[src/rtl/wptr_full_ctrl.sv]
// Write-domain pointer and full-flag controller for a dual-clock FIFO.
// Produces the binary RAM address, the Gray pointer for the read side, and registered fill status.
module wptr_full_ctrl #(
  parameter int ADDR_W    = 4,
  parameter int AF_MARGIN = 2
) (
  input  logic              clk,
  input  logic              rst_n,
  input  logic              wr_en,
  input  logic [ADDR_W:0]   rgray_sync,
  output logic [ADDR_W-1:0] waddr,
  output logic [ADDR_W:0]   wgray,
  output logic              wr_accept,
  output logic              full,
  output logic              almost_full,
  output logic [ADDR_W:0]   wlevel,
  output logic              overflow
);

  localparam int DEPTH = 1 << ADDR_W;
  localparam logic [ADDR_W:0] AF_THRESH = (ADDR_W+1)'(DEPTH - AF_MARGIN);

  logic [ADDR_W:0] wbin;
  logic [ADDR_W:0] wbin_next;
  logic [ADDR_W:0] wgray_next;
  logic [ADDR_W:0] rbin;
  logic [ADDR_W:0] level_next;
  logic [ADDR_W:0] full_pattern;
  logic            full_next;
  logic            af_next;

  assign wr_accept  = wr_en & ~full;
  assign waddr      = wbin[ADDR_W-1:0];
  assign wbin_next  = wbin + {{ADDR_W{1'b0}}, wr_accept};
  assign wgray_next = wbin_next ^ (wbin_next >> 1);

  // Full when the write pointer is one lap ahead: top two Gray bits inverted, rest equal.
  assign full_pattern = {~rgray_sync[ADDR_W:ADDR_W-1], rgray_sync[ADDR_W-2:0]};
  assign full_next    = (wgray_next == full_pattern);

  for (genvar i = 0; i <= ADDR_W; i++) begin : g_rbin
    assign rbin[i] = ^rgray_sync[ADDR_W:i];
  end

  assign level_next = wbin_next - rbin;
  assign af_next    = (level_next >= AF_THRESH);

  always_ff @(posedge clk or negedge rst_n) begin
    if (!rst_n) begin
      wbin        <= '0;
      wgray       <= '0;
      full        <= 1'b0;
      almost_full <= 1'b0;
      wlevel      <= '0;
      overflow    <= 1'b0;
    end else begin
      wbin        <= wbin_next;
      wgray       <= wgray_next;
      full        <= full_next;
      almost_full <= af_next;
      wlevel      <= level_next;
      if (wr_en && full)
        overflow <= 1'b1;
    end
  end

endmodule
[config.mk]
export PLATFORM = asap7
export DESIGN_NAME = wptr_full_ctrl
export DESIGN_NICKNAME = d
export VERILOG_FILES = /design/src/rtl/wptr_full_ctrl.sv
export SDC_FILE = /design/constraint.sdc
export NUM_CORES = 1
export LEC_CHECK = 0
export ABC_AREA = 1
export BUFFER_PORTS_ARGS = -buffer_cell BUFx4_ASAP7_75t_R
export CAP_MARGIN = 20
export CORE_MARGIN = 1
export CORE_UTILIZATION = 45
export CORNER = WC
export DETAILED_ROUTE_END_ITERATION = 10
export PLACE_DENSITY = 0.64
export SYNTH_ARGS = -nofsm -noshare
export SYNTH_HDL_FRONTEND = slang
export SYNTH_SLANG_ARGS = --single-unit
[constraint.sdc]
# times in ps, capacitances in fF
create_clock -name clk -period 1160 [get_ports clk]
set_input_delay 116 -clock clk [delete_from_list [all_inputs] [get_ports clk]]
set_output_delay 116 -clock clk [all_outputs]
set_load 2 [all_outputs]
==> impl_results.rst, run 1 <==
.. list-table::
   :header-rows: 1

   * - Metric
     - Value
   * - Clock Skew
     - roughly 6.2 ps
   * - Slew of the pin with the lowest slew margin
     - slightly above 100 ps
   * - Top-level port count
     - 26
   * - Total negative setup slack
     - 0 ps
   * - Clk pin slew, worst setup/hold paths
     - around 46 ps
   * - Routed WL per cell
     - approximately 1.2 um
   * - Portion of total power attributed to combinational logic
     - 0.678
   * - # port buffers
     - 25
   * - Clock share of power
     - 0.059
   * - Via/cell ratio
     - 4.92
   * - Total number of yosys warnings
     - 1
   * - Worst hold-check path type
     - in -> async
   * - Post-Syn Instances
     - 132
   * - Maximum capacitance violations
     - 0
   * - Wire length of the first global-routing pass
     - around 470 um
   * - Drt pass-1 iters
     - 2
   * - Worst path required time
     - 1198 ps
   * - Maximum net fanout on the critical path
     - 3
   * - TritonCTS clock tree
     - done
   * - Count of buffers added by post-CTS timing repair for setup
     - 0
   * - Number of hold violations in the final report
     - 0
   * - Outcome
     - complete, no violations
   * - Antenna Cells
     - 0
   * - Total of hold buffers inserted after clock tree synthesis
     - 0
   * - Fillers
     - about 220
   * - Vias in the first global route
     - 1098
   * - Post-route worst setup slack
     - between 600 and 700 ps
   * - Residual DRC
     - 0
   * - Layout overhead on the synthesized area
     - 27.0%
   * - Maximum number of pins on one net before global-route repair
     - 18
   * - Synth Cell Area
     - roughly 18 sq um
   * - Internal Dissipation
     - 0.0656 mW
   * - Number of different library cells in the post-synthesis netlist
     - 21
   * - Worst setup path class
     - reg -> reg
   * - Net switching power
     - 0.0485 mW
   * - Smallest hold slack
     - 52.7 ps
   * - CTS max path bufs
     - 2
   * - Total of flip-flops plus latches after synthesis
     - 17
   * - Die span in y
     - 8.35 um
   * - Mean area per synthesized cell
     - approximately 0.14 sq um
   * - Die W
     - 8.35 um
   * - 1st-iter DRT viols
     - 25
   * - Die Area
     - 69.7 sq um
   * - NumNets Final
     - approximately 190
   * - Data arrival time of the worst path
     - 538 ps
   * - Leakage power summed over all cells
     - around 200 nW
   * - Starting density of the core
     - 0.462
   * - Area of the core region
     - 39.2 sq um
   * - Switching share of power
     - 0.424
   * - H-tree depth
     - 1
   * - PwrDens
     - 4970 nW/um^2
   * - Final slew viol count
     - 0
   * - Maximum clock frequency
     - 2000 MHz
   * - Total detailed-routing wirelength
     - 270 um
   * - Rel. slew slack
     - 0.677
   * - Clock sink count
     - 17
   * - Number of standard-cell rows in the floorplan
     - 23
   * - HPWL after detailed placement
     - 240 um
   * - Unrepaired setup endpoints after global routing
     - no
   * - GRT Util Overall
     - 0.0551
   * - Share of layout cells above drive strength 1
     - 0.373
   * - Root buffer cell
     - BUFx2_ASAP7_75t_R
   * - Gates resized, CTS repair
     - 0
   * - Setup crit end kind
     - flop
   * - Sequential share of power
     - 0.263
   * - Worst Reg-to-Reg Cells
     - 10
   * - Startpoint Class
     - flop
   * - Total via count in the routed design
     - 1097
   * - IR Drop Worst-Case VDD
     - 1.44 mV
   * - Sequential fraction of the synthesis area
     - 0.356
   * - Latest clock arrival within the worst-skew pair
     - 65 ps
   * - Final period demand of the worst path
     - around 500 ps
   * - Post-DRT Antenna Nets
     - 0
   * - Worst slack, placed
     - 598 ps
   * - Routability congestion estimate
     - 0.481
   * - Share of the clock period used by the worst path
     - 0.431
   * - GRT Residual Overflow
     - 0
   * - Num CTS Buffers
     - 3
   * - Final setup violation count
     - 0
==> power groups by stage <==
stage	Sequential, mW	Combinational [mW]	Clock, mW
after CTS	0.0302	0.0786	0.00694
after detailed placement	0.0307	0.0783	0
final	0.0301	0.0775	0.00679
after global placement	0.0305	0.0779	0
after floorplan	0.0302	0.0603	0
after global routing	0.0306	0.0817	0.00750
==> Yosys cell counts <==
cell                      n  share of area
FAx1_ASAP7_75t_R          1          0.011
NOR3x2_ASAP7_75t_R        1          0.016
NOR3x1_ASAP7_75t_R        2          0.018
XOR2x2_ASAP7_75t_R       17           0.15
AND2x2_ASAP7_75t_R        3          0.014
INVx1_ASAP7_75t_R        31          0.075
NAND2x2_ASAP7_75t_R       3          0.024
NAND3x1_ASAP7_75t_R       4          0.035
AOI21x1_ASAP7_75t_R       9          0.058
AND4x1_ASAP7_75t_R        1         0.0056
XNOR2x2_ASAP7_75t_R       3          0.027
OR2x2_ASAP7_75t_R         1         0.0048
TIEHIx1_ASAP7_75t_R       1         0.0024
INVx2_ASAP7_75t_R         6          0.019
AO21x1_ASAP7_75t_R        2         0.0097
NOR2x2_ASAP7_75t_R        2          0.016
NOR2x1_ASAP7_75t_R        8          0.039
DFFASRHQNx1_ASAP7_75t_R  17           0.36
NAND3x2_ASAP7_75t_R       1          0.016
NAND2x1_ASAP7_75t_R      12          0.058
OAI21x1_ASAP7_75t_R       7          0.045
==> per-layer routing <==
metal  track usage  routed length (um)  share of wire  vias up
M1               -                   -              -      454
M2           0.115                  98           0.36      586
M3           0.110                 134           0.50       41
M4          0.0194                  22          0.081       16
M5          0.0267                  14          0.052        0
M6               0                   0              0        0
M7               0                   0              0        -
==> cells in the final DEF (no fill, tap or decap) <==
cell type / n
NOR2x2_ASAP7_75t_R: 2
TIEHIx1_ASAP7_75t_R: 17
AOI21x1_ASAP7_75t_R: 9
XNOR2x2_ASAP7_75t_R: 3
INVx1_ASAP7_75t_R: 31
FAx1_ASAP7_75t_R: 1
INVx2_ASAP7_75t_R: 6
AND4x1_ASAP7_75t_R: 1
DFFASRHQNx1_ASAP7_75t_R: 17
NOR3x2_ASAP7_75t_R: 1
AO21x1_ASAP7_75t_R: 2
XOR2x2_ASAP7_75t_R: 17
NAND3x2_ASAP7_75t_R: 1
NOR3x1_ASAP7_75t_R: 2
NOR2x1_ASAP7_75t_R: 8
NAND3x1_ASAP7_75t_R: 4
OAI21x1_ASAP7_75t_R: 7
AND2x2_ASAP7_75t_R: 3
OR2x2_ASAP7_75t_R: 1
NAND2x1_ASAP7_75t_R: 12
NAND2x2_ASAP7_75t_R: 3
BUFx2_ASAP7_75t_R: 4
BUFx4_ASAP7_75t_R: 25
==> state kept, by name (all words and copies together), names as in the netlist <==
signal	count
overflow	1
almost_full	1
wlevel	5
full	1
wbin	5
wgray	4
==> area by class of cell <==
type	instances	area, sq um	share of cell area
multi-input cells	77	9.93	0.432
flip-flops and latches	17	6.44	0.280
repair buffers	25	2.55	0.111
inverters	37	1.71	0.0741
well taps	46	1.34	0.0583
tie cells	17	0.744	0.0323
clock buffers	4	0.292	0.0127
==> worst max-delay path, cell delays in order (launching register included) <==
cell and delay [ps]:
DFFASRHQNx1_ASAP7_75t_R 119, NAND2x2_ASAP7_75t_R 42, NOR2x1_ASAP7_75t_R 38, NOR2x1_ASAP7_75t_R 40
AOI21x1_ASAP7_75t_R 32, FAx1_ASAP7_75t_R 52, INVx1_ASAP7_75t_R 34, AO21x1_ASAP7_75t_R 46
AOI21x1_ASAP7_75t_R 24, OAI21x1_ASAP7_75t_R 26, NAND2x2_ASAP7_75t_R 17
==> worst paths after layout <==
kind,start,end,slack (ps)
min reg2reg,overflow$_DFFE_PN0P_,overflow$_DFFE_PN0P_,98
min,rst_n,wgray[2]$_DFF_PN0_,53
max,full$_DFF_PN0_,almost_full$_DFF_PN0_,660
max reg2reg,full$_DFF_PN0_,almost_full$_DFF_PN0_,660
min in group clk,wr_en,overflow$_DFFE_PN0P_,90
max in group asynchronous,rst_n,wbin[1]$_DFF_PN0_,1082
==> cells by family (layout without fill, tap and decap cells) <==
family / count (synthesis) / after routing / share of synthesized area
AOI/OAI and AO/OA: 18 / 18 / 0.113
and+or+nand+nor: 38 / 38 / 0.247
xor gates and xnor gates: 20 / 20 / 0.177
other: 1 / 17 / 0.00241
DFF: 17 / 17 / 0.356
buffers and inverters: 37 / 66 / 0.0941
adders and majority gates: 1 / 1 / 0.0113
==> per-stage QoR <==
| stage | utilization | std cells | power (mW) | instance area, sq um |
|---|---|---|---|---|
| 2_1_floorplan | - | 148 | 0.0905 | 18.8 |
| 3_3_place_gp | 0.579 | 219 | 0.108 | 22.7 |
| 3_5_place_dp | 0.579 | 219 | 0.109 | 22.7 |
| 4_1_cts | 0.586 | 223 | 0.116 | 23.0 |
| 5_1_grt | 0.586 | 223 | 0.120 | 23.0 |
| 6_report | 0.586 | 223 | 0.114 | 23.0 |
Note: power is estimated with default switching activity, not from simulation.
==> inputs of run 2 (changes only) <==
- PLACE_DENSITY: 0.64 -> 0.67
- clock period: 1160 -> 452 ps (I/O delays scaled with it)
==> run 2 against run 1 <==
  * The run now ends with setup timing unresolved
  * Total power grew to 2.8 times the previous value
  * Critical path depth grew 1
  * Cell count grew 13%
  * Worst hold slack lost 32 ps
  * Clock skew shrank 0.28 ps
  * Fmax grew 5.8%
  * Register-to-register slack lost 680 ps
  * Largest cell class unchanged
==> impl_results.rst, run 2 (synthesis results as in run 1) <==
.. list-table::
   :header-rows: 1

   * - Metric
     - Value
   * - Fraction of the core area covered by cells at the end of the flow
     - 0.649 (+0.0624)
   * - Non-filler instance count after layout
     - 253 (+13%)
   * - Latest clock arrival within the worst-skew pair
     - 64 ps (about the same)
   * - Routed WL per cell
     - 1.13 um (-6.6%)
   * - Number of hold violations in the final report
     - 0 (unchanged)
   * - Root buffer cell
     - BUFx2_ASAP7_75t_R
   * - Clock sink count
     - 17 (unchanged)
   * - Worst path required time
     - 489 ps (-709 ps)
   * - CTS max path bufs
     - 2 (unchanged)
   * - Startpoint Class
     - flop
   * - Maximum net fanout on the critical path
     - 5 (+2)
   * - Maximum number of pins on one net before global-route repair
     - 18 (unchanged)
   * - Post-DRT Antenna Nets
     - 0 (unchanged)
   * - Most frequent standard cell in the layout excluding fill and tap cells
     - INVx1_ASAP7_75t_R
   * - Number of standard-cell rows in the floorplan
     - 23 (unchanged)
   * - Rel. slew slack
     - 0.722 (+0.0452)
   * - Final setup violation count
     - 4 (+4)
   * - Slew of the pin with the lowest slew margin
     - 88.8 ps (-14.5 ps)
   * - Sequential share of power
     - 0.235 (-0.028)
   * - Vias in the first global route
     - 1186 (+8.0%)
   * - HPWL after detailed placement
     - 252 um (+4.8%)
   * - Drt pass-1 iters
     - 2 (unchanged)
   * - TritonCTS clock tree
     - done
   * - Num CTS Buffers
     - 3 (unchanged)
   * - Final slew viol count
     - 0 (unchanged)
   * - Wire length of the first global-routing pass
     - 502 um (+6.6%)
   * - Layout overhead on the synthesized area
     - 40.5%
   * - NumNets Final
     - 217 (+16%)
   * - Leading cell types in the layout, fill and taps excluded
     - INVx1_ASAP7_75t_R, BUFx2_ASAP7_75t_R, BUFx4_ASAP7_75t_R
   * - Regs by FF count
     - wbin x5, wlevel x5, wgray x4
   * - Top-level port count
     - 26 (unchanged)
   * - Slowest cell on crit path
     - DFFASRHQNx1_ASAP7_75t_R
   * - Area of the core region
     - 39.2 sq um (unchanged)
   * - Die span in y
     - 8.35 um (unchanged)
   * - Setup crit end kind
     - flop
   * - Unrepaired setup endpoints after global routing
     - yes
   * - Post-route worst setup slack
     - -20.5 ps (-680 ps)
   * - Share of the clock period used by the worst path
     - 1.05 (+0.614)
   * - Worst setup path class
     - reg -> reg
   * - Residual DRC
     - 0 (unchanged)
   * - Worst hold-check path type
     - in -> reg
   * - Outcome
     - complete, but fails checks
   * - Share of layout cells above drive strength 1
     - 0.478 (+0.105)
   * - Final total power
     - 0.318 mW (+180%)
   * - Maximum capacitance violations
     - 0 (unchanged)
   * - Failing checks
     - setup timing
   * - IR Drop Worst-Case VDD
     - 3.77 mV (+160%)
   * - H-tree depth
     - 1 (unchanged)
   * - Via/cell ratio
     - 4.74 (-3.7%)
   * - Total detailed-routing wirelength
     - 286 um (+5.9%)
   * - Final period demand of the worst path
     - 472 ps (-27.6 ps)
   * - Smallest hold slack
     - 20.5 ps (-32.2 ps)
   * - Net switching power
     - 0.131 mW (+170%)
   * - Fillers
     - 225 (+3.7%)
   * - Leakage power summed over all cells
     - 235 nW (+20%)
   * - Portion of total power attributed to combinational logic
     - 0.711 (+0.033)
   * - 1st-iter DRT viols
     - 17 (-32%)
   * - Die Area
     - 69.7 sq um (unchanged)
   * - Total via count in the routed design
     - 1198 (+9.2%)
   * - Instance count after placement with tap cells included
     - 241 (+10%)
   * - Antenna Cells
     - 0 (unchanged)
   * - # port buffers
     - 25 (unchanged)
   * - Routability congestion estimate
     - 0.467 (-3.0%)
   * - Clock share of power
     - 0.054 (-0.005)
   * - GRT Residual Overflow
     - 0 (unchanged)
   * - Family with the most delay on the worst path
     - buffers and inverters
   * - Clock Skew
     - 5.87 ps (-0.282 ps)
   * - Starting density of the core
     - 0.462 (unchanged)
   * - Buffers plus inverters on the worst setup path
     - 4 (+3)
   * - GRT Util Overall
     - 0.0582 (+0.00307)
   * - Clk pin slew, worst setup/hold paths
     - 45 ps (about the same)
   * - Maximum clock frequency
     - 2120 MHz (+5.8%)
   * - Switching share of power
     - 0.412 (-0.0128)
   * - Die W
     - 8.35 um (unchanged)
   * - Stage delay of the slowest cell on the critical path
     - 114 ps (-6 ps)
   * - Data arrival time of the worst path
     - 510 ps (-28 ps)
   * - PwrDens
     - 12500 nW/um^2 (+150%)
   * - Internal Dissipation
     - 0.187 mW (+180%)
   * - Critical-path cell list
     - NAND2x2 -> BUFx6f -> NOR3x2 -> BUFx3 -> NOR2x1 -> OAI21x1 -> BUFx2 -> BUFx2 -> AOI21x1 -> OAI21x1 -> NAND2x2
==> run 2: cell count changes in the layout (fill, tap and decap cells not counted), sizes merged <==
cell / delta
BUF: +30
==> run 2: worst paths after layout <==
| check | slack (ps) | cells after the start | start | to |
|---|---|---|---|---|
| hold reg to reg | 99 | 2 | overflow$_DFFE_PN0P_ | overflow$_DFFE_PN0P_ |
| max in group asynchronous | 398 | 3 | rst_n | wbin[0]$_DFF_PN0_ |
| setup reg to reg | -20 | 11 | full$_DFF_PN0_ | almost_full$_DFF_PN0_ |
| setup / recovery | -20 | 11 | full$_DFF_PN0_ | almost_full$_DFF_PN0_ |
| hold / removal | 20 | 2 | wr_en | overflow$_DFFE_PN0P_ |
| min in group asynchronous | 27 | 3 | rst_n | wlevel[0]$_DFF_PN0_ |
==> run 2: cell type report <==
class                           instances  area, sq um  share of cell area
Tie cell                               17        0.744              0.0292
Sequential cell                        17         6.44               0.253
Tap cell                               46         1.34              0.0527
Clock buffer                            4        0.292              0.0115
Multi-Input combinational cell         77         10.0               0.395
Inverter                               37         1.72              0.0676
Timing Repair Buffer                   55         4.87               0.191
==> run 2: per-stage QoR <==
stage	worst slack, ps	TNS (ps)	instance area [sq um]
after floorplan	-21.1	-21.1	18.8
after global placement	-7.58	-7.58	24.3
after detailed placement	-13.3	-14.5	24.3
after CTS	-17.8	-39.8	24.8
after global routing	-37.2	-110	25.5
final	-20.5	-45.1	25.5
==> run 2: worst register-to-register path, delay by kind of cell, from the launching register on <==
family | cells | stage delay (ps)
buffers and inverters | 4 | 148
flip-flops | 1 | 114
AND/OR/NAND/NOR | 4 | 104
AO/OA/AOI/OAI | 3 | 81
==> run 2: repair_timing <==
item                       4_1_cts  5_1_grt
pin swaps                        2        9
setup buffers                    1        5
setup endpoints to repair        4        5
hold buffers                     1        1
hold endpoints to repair        17        2
resized for setup                0        3
gates cloned                     0        0
==> run 2: layer usage <==
| metal | share of wire | wire, um | track usage | vias up |
|---|---|---|---|---|
| M1 | - | - | - | 514 |
| M3 | 0.53 | 151 | 0.124 | 42 |
| M5 | 0.049 | 14 | 0.0267 | 0 |
| M7 | 0 | 0 | 0 | - |
| M6 | 0 | 0 | 0 | 0 |
| M2 | 0.35 | 101 | 0.116 | 629 |
| M4 | 0.066 | 19 | 0.0169 | 13 |
==> run 2: power groups by stage <==
stage	Sequential (mW)	Combinational (mW)	Clock, mW
after floorplan	0.0775	0.155	0
after global placement	0.0763	0.218	0
after detailed placement	0.0763	0.220	0
after CTS	0.0751	0.221	0.0175
after global routing	0.0759	0.238	0.0186
final	0.0749	0.226	0.0172
==> inputs of run 3 (changes only) <==
- ABC_AREA: 1 -> unset
- BUFFER_PORTS_ARGS: -buffer_cell BUFx4_ASAP7_75t_R -> -buffer_cell BUFx2_ASAP7_75t_R
- SKIP_CTS_REPAIR_TIMING: unset -> 1
==> run 3 against run 2 <==
  * The run still ends with setup timing unresolved
  * First-iteration DRC count down 29%
  * Synthesized area decreased by 12%
  * Total power fell by 9.8%
  * Die area shrank 9.4%
  * Worst hold slack worse by 15 ps
  * Via count shrank 9.1%
  * Clock power up 37%
  * Critical endpoint unchanged
  * Largest cell class unchanged
==> impl_results.rst, run 3 <==
.. list-table::
   :header-rows: 1

   * - Metric
     - Value
   * - Slew of the pin with the lowest slew margin
     - 112 ps (+23.4 ps)
   * - Routed wl M3
     - 143 um (-5.3%)
   * - Layout overhead on the synthesized area
     - 40.1%
   * - Num CTS Buffers
     - 3 (unchanged)
   * - Maximum number of pins on one net before global-route repair
     - 18 (unchanged)
   * - Total number of yosys warnings
     - 1 (unchanged)
   * - Clock Skew
     - 6.70 ps (+0.834 ps)
   * - PwrDens
     - 12900 nW/um^2 (+3.1%)
   * - CTS max path bufs
     - 2 (unchanged)
   * - Maximum clock frequency
     - 1910 MHz (-9.6%)
   * - Number of hold violations in the final report
     - 0 (unchanged)
   * - Antenna Cells
     - 0 (unchanged)
   * - Share of the clock period used by the worst path
     - 1.16 (+0.111)
   * - Die span in y
     - 7.94 um (-4.8%)
   * - Total negative setup slack
     - -147 ps (-102 ps)
   * - Total detailed-routing wirelength
     - 266 um (-7.0%)
   * - GRT Residual Overflow
     - 0 (unchanged)
   * - Post-DRT Antenna Nets
     - 0 (unchanged)
   * - Routability congestion estimate
     - 0.486 (+3.9%)
   * - Synth Cell Area
     - 15.9 sq um (-12%)
   * - Root buffer cell
     - BUFx2_ASAP7_75t_R
   * - Mean area per synthesized cell
     - 0.149 sq um (+8.2%)
   * - Worst path required time
     - 498 ps (+9 ps)
   * - Maximum capacitance violations
     - 0 (unchanged)
   * - IR Drop Worst-Case VDD
     - 7.72 mV (+110%)
   * - Final setup violation count
     - 3 (-1)
   * - Worst setup path class
     - reg -> reg
   * - Leakage power summed over all cells
     - 204 nW (-13%)
   * - Final total power
     - 0.287 mW (-9.8%)
   * - Worst hold-check path type
     - in -> async
   * - Area of the core region
     - 33.4 sq um (-15%)
   * - Max Used Layer
     - M5
   * - Total of flip-flops plus latches after synthesis
     - 17 (unchanged)
   * - Regs by FF count
     - wbin x5, wlevel x5, wgray x4
   * - Unrepaired setup endpoints after global routing
     - yes
   * - Number of standard-cell rows in the floorplan
     - 21 (-8.7%)
   * - Setup crit end kind
     - flop
   * - 1st-iter DRT viols
     - 12 (-5)
   * - Worst reg2reg startpoint
     - full$_DFF_PN0_
   * - Detail Route M4 WL
     - 21 um (+11%)
   * - M2 Wirelength
     - 88 um (-13%)
   * - Data arrival time of the worst path
     - 569 ps (+59 ps)
   * - Number of different library cells in the post-synthesis netlist
     - 28 (+33%)
   * - NumNets Final
     - 191 (-12%)
   * - TritonCTS clock tree
     - done
   * - # port buffers
     - 25 (unchanged)
   * - Residual DRC
     - 0 (unchanged)
   * - Yosys top cell area share
     - 0.406 (+0.0499)
   * - Slowest cell on crit path
     - DFFASRHQNx1_ASAP7_75t_R
   * - Stage delay of the slowest cell on the critical path
     - 113 ps (about the same)
   * - Critical-path cell list
     - NAND2x2 -> INVx6 -> XNOR2x2 -> AND2x4 -> FAx1 -> INVx1 -> OR3x1 -> OA222x2 -> XOR2x2 -> AO31x2
   * - Share of layout cells above drive strength 1
     - 0.569 (+0.0908)
   * - Most frequent standard cell in the layout excluding fill and tap cells
     - BUFx2_ASAP7_75t_R
   * - Leading cell types in the layout, fill and taps excluded
     - BUFx2_ASAP7_75t_R, INVx1_ASAP7_75t_R, XNOR2x2_ASAP7_75t_R, DFFASRHQNx1_ASAP7_75t_R, TIEHIx1_ASAP7_75t_R
   * - Library cell occupying the most area in the post-synthesis netlist
     - DFFASRHQNx1_ASAP7_75t_R
   * - Total via count in the routed design
     - 1089 (-9.1%)
   * - GRT Util Overall
     - 0.0596 (+0.00141)
   * - HPWL after detailed placement
     - 238 um (-5.6%)
   * - Sequential fraction of the synthesis area
     - 0.406 (+0.0499)
   * - Outcome
     - complete, but fails checks
   * - Rel. slew slack
     - 0.649 (-0.0732)
   * - Cell with the most instances after synthesis
     - INVx1_ASAP7_75t_R
   * - Clk pin slew, worst setup/hold paths
     - 49 ps (+4 ps)
   * - Failing checks
     - setup timing
   * - Launching element of the worst setup path
     - full$_DFF_PN0_
   * - Top cells by area, synth
     - DFFASRHQNx1_ASAP7_75t_R, XNOR2x2_ASAP7_75t_R, INVx1_ASAP7_75t_R
   * - Maximum net fanout on the critical path
     - 3 (-2)
   * - Worst slack, placed
     - -122 ps (-109 ps)
   * - Setup slack on the worst flop-to-flop path
     - -71 ps (-50 ps)
   * - Latest clock arrival within the worst-skew pair
     - 66 ps (+2 ps)
   * - Routed WL per cell
     - 1.19 um (+5.5%)
   * - Top-level port count
     - 26 (unchanged)
   * - Final slew viol count
     - 0 (unchanged)
   * - Wire length of the first global-routing pass
     - 456 um (-9.2%)
   * - Vias in the first global route
     - 1113 (-6.2%)
   * - Post-route worst setup slack
     - -70.7 ps (-50.3 ps)
   * - Synth cell count leaders
     - INVx1_ASAP7_75t_R, DFFASRHQNx1_ASAP7_75t_R, XNOR2x2_ASAP7_75t_R
   * - Share of flip-flops with an asynchronous set or reset
     - 1.00 (unchanged)
   * - Starting density of the core
     - 0.476 (+0.0143)
   * - Startpoint Class
     - flop
   * - Clock sink count
     - 17 (unchanged)
   * - Post-Syn Instances
     - 107 (-19%)
   * - Final period demand of the worst path
     - 523 ps (+50.3 ps)
   * - Die Area
     - 63.1 sq um (-9.4%)
   * - Via/cell ratio
     - 4.88 (+3.1%)
   * - Smallest hold slack
     - 5.51 ps (-15.0 ps)
   * - Die W
     - 7.94 um (-4.8%)
   * - H-tree depth
     - 1 (unchanged)
   * - Drt pass-1 iters
     - 3 (+1)
   * - Most frequently used flop master after synthesis
     - DFFASRHQNx1_ASAP7_75t_R
-- run 3: cell types whose count changed in the layout (fill, tap and decap cells not counted), sizes merged, moves of 4 or more --
cell / before / now
XNOR2: 3 / 18
XOR2: 17 / 2
NAND2: 15 / 3
INV: 37 / 27
AOI21: 9 / 0
NOR2: 10 / 3
OAI21: 7 / 1
NAND3: 5 / 0
OR3: 0 / 5
AND3: 0 / 4
-- run 3: power by group --
| group | total, mW | internal, mW | switching [mW] |
|---|---|---|---|
| sequential | 0.0736 | 0.0648 | 0.00876 |
| combinational | 0.190 | 0.109 | 0.0811 |
| clock | 0.0235 | 0.0126 | 0.0109 |
| total | 0.287 | 0.186 | 0.101 |
-- run 3: worst paths after layout --
| check | to | cells after the start |
|---|---|---|
| hold reg to reg | overflow$_DFFE_PN0P_ | 2 |
| setup / recovery | almost_full$_DFF_PN0_ | 10 |
| hold / removal | wgray[1]$_DFF_PN0_ | 2 |
| setup reg to reg | almost_full$_DFF_PN0_ | 10 |
| min in group clk | overflow$_DFFE_PN0P_ | 2 |
| max in group asynchronous | wlevel[0]$_DFF_PN0_ | 2 |
-- run 3: logic make-up after synthesis --
logic type | share of synthesized area
adders and majority gates | 0.0128
buffers and inverters | 0.0817
other | 0.00275
DFF | 0.406
AOI/OAI and AO/OA | 0.130
and+or+nand+nor | 0.164
xor gates and xnor gates | 0.203
-- run 3: per-layer routing --
metal  vias to the layer above  GRT usage
M4                          12     0.0220
M5                           0     0.0300
M1                         459          -
M7                           -          0
M2                         580      0.105
M3                          38      0.133
M6                           0          0
-- run 3: metrics by stage --
step	std cells	instance area, sq um	util
floorplan	123	16.7	-
global placement	217	21.7	0.650
CTS	221	22.1	0.663
global route	223	22.3	0.667
detailed placement	217	21.7	0.650
finish	223	22.3	0.667
-- run 3: final cells by class --
class                           instances  area [sq um]
Timing Repair Buffer                   54          3.95
Tie cell                               17         0.744
Clock buffer                            4         0.423
Inverter                               27          1.30
Fill cell                             200          11.1
Multi-Input combinational cell         62          8.18
Sequential cell                        17          6.44
Tap cell                               42          1.22
-- run 3: worst max-delay path, delay by kind of cell, from the launching register on --
kind / cells / cell delay (ps)
AOI/OAI and AO/OA: 2 / 81
xor gates and xnor gates: 2 / 96
adders and majority gates: 1 / 42
buffers and inverters: 2 / 44
DFF: 1 / 113
and+or+nand+nor: 3 / 124
